===== config.mk =====
export PLATFORM = asap7
export DESIGN_NAME = reg_check_unit
export DESIGN_NICKNAME = d
export VERILOG_FILES = /design/src/rtl/reg_check_unit.sv
export SDC_FILE = /design/constraint.sdc
export NUM_CORES = 1
export LEC_CHECK = 0
export ABC_AREA = 1
export BUFFER_PORTS_ARGS = -buffer_cell BUFx2_ASAP7_75t_R
export CAP_MARGIN = 20
export CORE_UTILIZATION = 35
export CORNER = BC
export DETAILED_ROUTE_END_ITERATION = 10
export HOLD_SLACK_MARGIN = 8.0
export PLACE_DENSITY = 0.65
export SLEW_MARGIN = 20
export SYNTH_ARGS = -nofsm -noshare
export SYNTH_HDL_FRONTEND = slang
export SYNTH_SLANG_ARGS = --single-unit

===== constraint.sdc =====
# times in ps, capacitances in fF
create_clock -name clk -period 710 [get_ports clk]
set_clock_uncertainty 5 [all_clocks]
set_input_delay 177.5 -clock clk [delete_from_list [all_inputs] [get_ports clk]]
set_output_delay 177.5 -clock clk [all_outputs]
set_load 1 [all_outputs]

===== src/rtl/reg_check_unit.sv =====
// End-of-run register-file checker: runs the core for a bounded window, then
// compares every register against an expected store through a one-stage pipeline.
module reg_check_unit #(
  parameter int DATA_WIDTH   = 64,
  parameter int NUM_REGS     = 32,
  parameter int RUN_CYCLES   = 50,
  parameter int STOP_ON_FAIL = 0,
  localparam int IDX_W       = $clog2(NUM_REGS)
) (
  input  logic                  clk,
  input  logic                  rst,
  input  logic                  start,
  input  logic                  halt,
  output logic                  core_run,
  output logic [IDX_W-1:0]      rd_addr,
  input  logic [DATA_WIDTH-1:0] dut_rd_data,
  input  logic [DATA_WIDTH-1:0] exp_rd_data,
  output logic                  busy,
  output logic                  done,
  output logic                  pass,
  output logic [IDX_W:0]        match_cnt,
  output logic                  first_fail_vld,
  output logic [IDX_W-1:0]      first_fail_idx,
  output logic                  mism_vld,
  output logic [IDX_W-1:0]      mism_idx,
  output logic [DATA_WIDTH-1:0] mism_got,
  output logic [DATA_WIDTH-1:0] mism_exp
);

  localparam int CNT_W = (RUN_CYCLES > 1) ? $clog2(RUN_CYCLES) : 1;
  localparam logic [IDX_W-1:0] LAST_IDX = IDX_W'(NUM_REGS - 1);
  localparam logic [CNT_W-1:0] LAST_CYC = CNT_W'(RUN_CYCLES - 1);
  localparam logic [IDX_W:0]   FULL_CNT = (IDX_W + 1)'(NUM_REGS);
  localparam logic             STOP     = (STOP_ON_FAIL != 0);

  typedef enum logic [1:0] {
    S_IDLE = 2'd0,
    S_RUN  = 2'd1,
    S_SCAN = 2'd2,
    S_DONE = 2'd3
  } state_t;

  state_t                r_state;
  logic [CNT_W-1:0]      r_cyc;
  logic                  r_issued;
  logic                  r_p_vld;
  logic [IDX_W-1:0]      r_p_idx;
  logic [DATA_WIDTH-1:0] r_p_dut;
  logic [DATA_WIDTH-1:0] r_p_exp;
  logic                  r_core_run;
  logic [IDX_W-1:0]      r_rd_addr;
  logic                  r_busy;
  logic                  r_done;
  logic                  r_pass;
  logic [IDX_W:0]        r_match_cnt;
  logic                  r_ff_vld;
  logic [IDX_W-1:0]      r_ff_idx;
  logic                  r_mism_vld;
  logic [IDX_W-1:0]      r_mism_idx;
  logic [DATA_WIDTH-1:0] r_mism_got;
  logic [DATA_WIDTH-1:0] r_mism_exp;

  logic                  w_eq;
  logic                  w_finish;
  logic [IDX_W:0]        w_match_nxt;

  // Compare stage: equality, next match count and scan-termination decision.
  always_comb begin
    w_eq        = (r_p_dut == r_p_exp);
    w_finish    = 1'b0;
    w_match_nxt = r_match_cnt;
    if (r_p_vld) begin
      if (w_eq) begin
        w_match_nxt = r_match_cnt + 1'b1;
      end else begin
        w_match_nxt = r_match_cnt;
      end
      w_finish = (r_p_idx == LAST_IDX) || (!w_eq && STOP);
    end else begin
      w_finish = 1'b0;
    end
  end

  // Sequencer: run window, scan pipeline and all result registers.
  always_ff @(posedge clk) begin
    if (rst) begin
      r_state     <= S_IDLE;
      r_cyc       <= '0;
      r_issued    <= 1'b0;
      r_p_vld     <= 1'b0;
      r_p_idx     <= '0;
      r_p_dut     <= '0;
      r_p_exp     <= '0;
      r_core_run  <= 1'b0;
      r_rd_addr   <= '0;
      r_busy      <= 1'b0;
      r_done      <= 1'b0;
      r_pass      <= 1'b0;
      r_match_cnt <= '0;
      r_ff_vld    <= 1'b0;
      r_ff_idx    <= '0;
      r_mism_vld  <= 1'b0;
      r_mism_idx  <= '0;
      r_mism_got  <= '0;
      r_mism_exp  <= '0;
    end else begin
      r_mism_vld <= 1'b0;
      case (r_state)
        S_IDLE, S_DONE: begin
          if (start) begin
            r_state     <= S_RUN;
            r_core_run  <= 1'b1;
            r_busy      <= 1'b1;
            r_done      <= 1'b0;
            r_pass      <= 1'b0;
            r_match_cnt <= '0;
            r_ff_vld    <= 1'b0;
            r_ff_idx    <= '0;
            r_cyc       <= '0;
            r_rd_addr   <= '0;
            r_p_vld     <= 1'b0;
            r_issued    <= 1'b0;
          end
        end
        S_RUN: begin
          if (halt || (r_cyc == LAST_CYC)) begin
            r_state    <= S_SCAN;
            r_core_run <= 1'b0;
            r_rd_addr  <= '0;
          end else begin
            r_cyc <= r_cyc + 1'b1;
          end
        end
        S_SCAN: begin
          if (r_p_vld && !w_eq) begin
            r_mism_vld <= 1'b1;
            r_mism_idx <= r_p_idx;
            r_mism_got <= r_p_dut;
            r_mism_exp <= r_p_exp;
            if (!r_ff_vld) begin
              r_ff_vld <= 1'b1;
              r_ff_idx <= r_p_idx;
            end
          end
          r_match_cnt <= w_match_nxt;
          // On a stop-on-fail exit the entry captured behind the mismatch is dropped.
          if (w_finish) begin
            r_state <= S_DONE;
            r_busy  <= 1'b0;
            r_done  <= 1'b1;
            r_pass  <= (w_match_nxt == FULL_CNT);
            r_p_vld <= 1'b0;
          end else if (!r_issued) begin
            r_p_vld <= 1'b1;
            r_p_idx <= r_rd_addr;
            r_p_dut <= dut_rd_data;
            r_p_exp <= exp_rd_data;
            if (r_rd_addr == LAST_IDX) begin
              r_issued <= 1'b1;
            end else begin
              r_rd_addr <= r_rd_addr + 1'b1;
            end
          end else begin
            r_p_vld <= 1'b0;
          end
        end
        default: begin
          r_state    <= S_IDLE;
          r_core_run <= 1'b0;
          r_busy     <= 1'b0;
          r_done     <= 1'b0;
          r_pass     <= 1'b0;
        end
      endcase
    end
  end

  assign core_run       = r_core_run;
  assign rd_addr        = r_rd_addr;
  assign busy           = r_busy;
  assign done           = r_done;
  assign pass           = r_pass;
  assign match_cnt      = r_match_cnt;
  assign first_fail_vld = r_ff_vld;
  assign first_fail_idx = r_ff_idx;
  assign mism_vld       = r_mism_vld;
  assign mism_idx       = r_mism_idx;
  assign mism_got       = r_mism_got;
  assign mism_exp       = r_mism_exp;

endmodule


* After elaboration in Yosys (flattened, before gate mapping)
Index checks and enable logic that the tools add are counted. W data, S select, Z words.
Storage, ports and cells: register bits after elaboration 298, word-level logic and storage cells 101
Cells by class: $add $sub $neg 3, equality and inequality tests 17, multiplexer cells 40, bitwise operators 3, reductions and logical operators 19
Operators by type and width (count):
- $eq A64 B64 Y1 | 1
- $mux W5 | 7
- $mux W6 | 4
- $pmux W6 S2 | 2
- $reduce_and A3 Y1 | 7
- $ne A2 B2 Y1 const B | 9
- $pmux W5 S3 | 1
- $mux W1 | 14
- $pmux W1 S2 | 7
- $add A6 B1 Y6 const B | 2
- $eq A6 B6 Y1 const B | 2
- $eq A5 B5 Y1 const B | 2
- $pmux W5 S2 | 1
- $mux W2 | 3
- $pmux W2 S3 | 1
- $add A5 B1 Y5 const B | 1
- $reduce_and A5 Y1 | 1
- $eq A2 B2 Y1 const B | 2
- $reduce_and A2 Y1 | 2
- $reduce_and A4 Y1 | 1
- $reduce_bool A2 Y1 | 2
- $reduce_or A2 Y1 | 2
- $not A1 Y1 | 3
- $eq A2 B1 Y1 const B | 1
- 4 further kinds | 4

* Longest topological paths before layout
depth after elaboration 6, gate-level depth with buffers 14

* Worst setup path after synthesis
OpenSTA, ideal clock, no wires.
path type input -> register, start input port halt, end register r_rd_addr[3] (netlist: rd_addr[3]), setup time 10.1 ps, arrival 325.7 ps, data required time 694.9 ps, setup slack 369.2 ps, stages 9, path through INVx1 AND3x1 NAND2x1 INVx1 AOI21x1 NAND2x1 NOR2x1 AND2x2 OA211x2
On the way: cells in the longest elaborated chain, start to end 3
RTL lines:
- from (decl) | RTL line 13 | input logic halt,
- $logic_or A1 B1 Y1 | RTL line 126 | if (halt || (r_cyc == LAST_CYC)) begin
- $ne A2 B2 Y1 (no source line)
- $reduce_and A5 Y1 (no source line)
- to (signal assigned) | RTL line 161 | r_rd_addr <= r_rd_addr + 1'b1;
- to (decl) | RTL line 51 | logic [IDX_W-1:0] r_rd_addr;
Every way passes these cells. A chain may end at the register's enable or synchronous reset.

* Worst setup path in the final report
start register r_p_dut[16], end register r_mism_exp[37] (netlist: mism_exp[37])
On the way: cells in the longest elaborated chain, start to end 4
RTL lines:
- from (decl) | RTL line 48 | logic [DATA_WIDTH-1:0] r_p_dut;
- from (signal assigned) | RTL line 156 | r_p_dut <= dut_rd_data;
- $eq A64 B64 Y1 | RTL line 69 | w_eq = (r_p_dut == r_p_exp);
- $logic_not A1 Y1 | RTL line 135 | if (r_p_vld && !w_eq) begin
- $logic_and A1 B1 Y1 | RTL line 135
- $reduce_and A2 Y1 (no source line)
- to (signal assigned) | RTL line 139 | r_mism_exp <= r_p_exp;
- to (decl) | RTL line 61 | logic [DATA_WIDTH-1:0] r_mism_exp;
Every way passes these cells.

==> impl_metrics.json <==
{
  "core_area_sq_um": 584,
  "clock_latency_ps": 69,
  "period_share_pct": 55.0,
  "vias_per_cell": 6.78,
  "cts.sinks": 298,
  "p_leak_nw": 159,
  "setup_ws_ps": 319,
  "cp.arrival_ps": 441,
  "area_delta_synth_final_pct": 13.8,
  "critPathMaxFanout": 76,
  "rsz0062_at_grt": "false",
  "r2r_cells": 11,
  "reg2reg_from": "r_p_dut[16]",
  "ios": 287,
  "dp_slack_ps": 332,
  "die_w_um": 26.3,
  "whs_path_depth": 1,
  "fin_nets": 1972,
  "cts_tree": "done",
  "power_frac_clock_pct": 31.4,
  "grt_usage_pct": 7.65,
  "hold_start": "rd_addr[1]",
  "final_common_cell": "OA21x2",
  "cts_buffer_depth": 3,
  "cts_hold_buf": 0,
  "h-tree-depth": 1,
  "cts_buffers": 18,
  "synth.ff_latch_count": 298,
  "status": "finished clean",
  "final_cell_area_sq_um": 236,
  "ant_nets": 0,
  "setup_viol": 0,
  "worstSetupPathType": "reg2reg",
  "netlist-cell-type-count": 31,
  "synthArstFlopShare_pct": 0,
  "dpl-instance-area_sq_um": 227,
  "worstMarginPinSlew_ps": 228,
  "slew_violations": 0,
  "yosysWarnings": 1,
  "whs_ps": 35.3,
  "fillers": 2794,
  "fin_crit_ps": 391,
  "dp_cells": 1997,
  "route.detailed.drc": 0,
  "multi_input_area_sq_um": 99.2,
  "syn_nets": 1744,
  "power_density_mw_per_mm2": 7470,
  "post_cts_resized": 0,
  "min_to": "rd_addr[1]",
  "r2r_end": "mism_exp[37]",
  "hp-class": "reg2reg",
  "synthFlopType": "DFFHQNx1",
  "dpl.hpwl_mm": 3.25,
  "io_buffers": 286,
  "synth_cells": 1612,
  "rrSetupSlack_ps": 319,
  "vias": 13800,
  "grt_pass1_vias": 12900,
  "grt_pass1_wl_mm": 6.93,
  "seqCellArea_sq_um": 86.9,
  "grt_max_degree": 135,
  "utilization_pct": 40.4,
  "switching_power_mw": 0.489,
  "intPower_mw": 1.27,
  "die_area_sq_um": 694,
  "insertedDiodeCount": 0,
  "start_util_pct": 35.5,
  "clkTransAtPathRegs_ps": 14,
  "cp-end-kind": "flip-flop",
  "drt_iter0_drc": 122,
  "drt_wl_total_mm": 4.55,
  "irDropWorstVdd_v": 0.00236,
  "syn_avg_cell_area_sq_um": 0.129,
  "critPathLaunchType": "flip-flop",
  "slew_headroom_pct": 28.7,
  "pwr-share-comb_pct": 25.2,
  "drt-wirelength-per-cell_um": 2.24,
  "fin_cells": 2030,
  "gp_congestion": 0.561,
  "cts_root_buf": "BUFx8",
  "drive_above_1_share_pct": 51.8,
  "ys_seq_area_share_pct": 41.9,
  "critPathRequiredTime_ps": 760,
  "synth_area_sq_um": 207,
  "gr-total-overflow": 0,
  "cts_setup_buffers": 0,
  "tns_ps": 0,
  "seq_power_share_pct": 43.5,
  "die_y_um": 26.3,
  "switching_share_pct": 27.8,
  "fmax_ghz": 2.56,
  "first_pass_iters": 3,
  "drv_cap": 0,
  "final_cell_mix": "540 x OA21x2, 309 x INVx1, 298 x DFFHQNx1",
  "row_count": 89,
  "hold_viol_final": 0,
  "power.total_mw": 1.76
}
==> cell families (layout without fill, tap and decap cells) <==
group / after synthesis / after routing / synth area share [%]
and+or+nand+nor: 203 / 203 / 8.93
AOI/OAI and AO/OA: 590 / 590 / 29.4
xor gates and xnor gates: 118 / 118 / 9.58
buffers and inverters: 403 / 643 / 10.2
DFF: 298 / 298 / 41.9
==> power groups by stage <==
stage	clock, mW	sequential (mW)	combinational [mW]
after floorplan	0	0.781	0.386
after global placement	0	0.787	0.440
after detailed placement	0	0.788	0.442
after CTS	0.560	0.768	0.444
after global routing	0.578	0.769	0.464
final	0.553	0.766	0.444
==> metal layers <==
metal / routed length (um) / GRT usage (%) / part of all wire, %
M7: 0 / 0 / 0
M6: 0 / 0 / 0
M5: 187 / 2.11 / 4.1
M4: 405 / 2.51 / 8.9
M3: 2060 / 14.6 / 45
M2: 1890 / 18.3 / 42
==> state kept, by name, summed over array words and instances, names as in the netlist, 2 cells and up <==
name / flops
first_fail_idx: 5
match_cnt: 6
mism_exp: 64
r_p_idx: 5
r_p_exp: 64
r_p_dut: 64
r_cyc: 6
mism_got: 64
r_state: 2
mism_idx: 5
rd_addr: 5
==> critical path, cell delays in order, from the launching register on <==
cell and delay [ps]:
DFFHQNx1 50, XOR2x1 21, NOR2x1 11, NAND2x1 12, NOR2x1 11, NAND2x1 16, NOR2x1 14, NAND2x2 22
NAND2x2 30, INVx3 43, BUFx6f 35, OA21x2 35
==> Yosys cell counts, types with 7 or more instances <==
| cell type | instances | area share, % |
|---|---|---|
| AO21x1 | 16 | 0.68 |
| NAND2x1 | 81 | 3.4 |
| AOI21x1 | 11 | 0.62 |
| OAI21x1 | 8 | 0.45 |
| DFFHQNx1 | 298 | 42 |
| XNOR2x2 | 53 | 4.1 |
| BUFx4f | 8 | 0.45 |
| XNOR2x1 | 12 | 1.0 |
| OA21x2 | 540 | 27 |
| BUFx2 | 75 | 2.6 |
| NOR2x1 | 79 | 3.3 |
| AND3x1 | 8 | 0.34 |
| INVx1 | 310 | 6.5 |
| BUFx6f | 7 | 0.49 |
| AND2x2 | 21 | 0.89 |
| XOR2x1 | 52 | 4.4 |
==> worst max-delay path by stage <==
stage / from / end / slack (ps) / depth (start not counted)
floorplan: halt / rd_addr[3] / 369 / 9
global placement: rst / r_p_dut[35] / 305 / 5
detailed placement: r_state[0] / r_p_exp[24] / 332 / 8
CTS: r_state[0] / r_p_exp[27] / 327 / 8
global route: r_p_dut[32] / mism_exp[27] / 303 / 11
finish: r_p_dut[16] / mism_exp[37] / 319 / 11
==> cell type report <==
type,count,area share [%]
clock inverter,4,0.148
inverter,313,5.84
tap,178,2.20
clock buffer,28,3.33
sequential,298,36.8
multi-input combinational,911,42.1
timing repair buffer,298,9.60
Note: power is estimated with default switching activity, not from simulation.
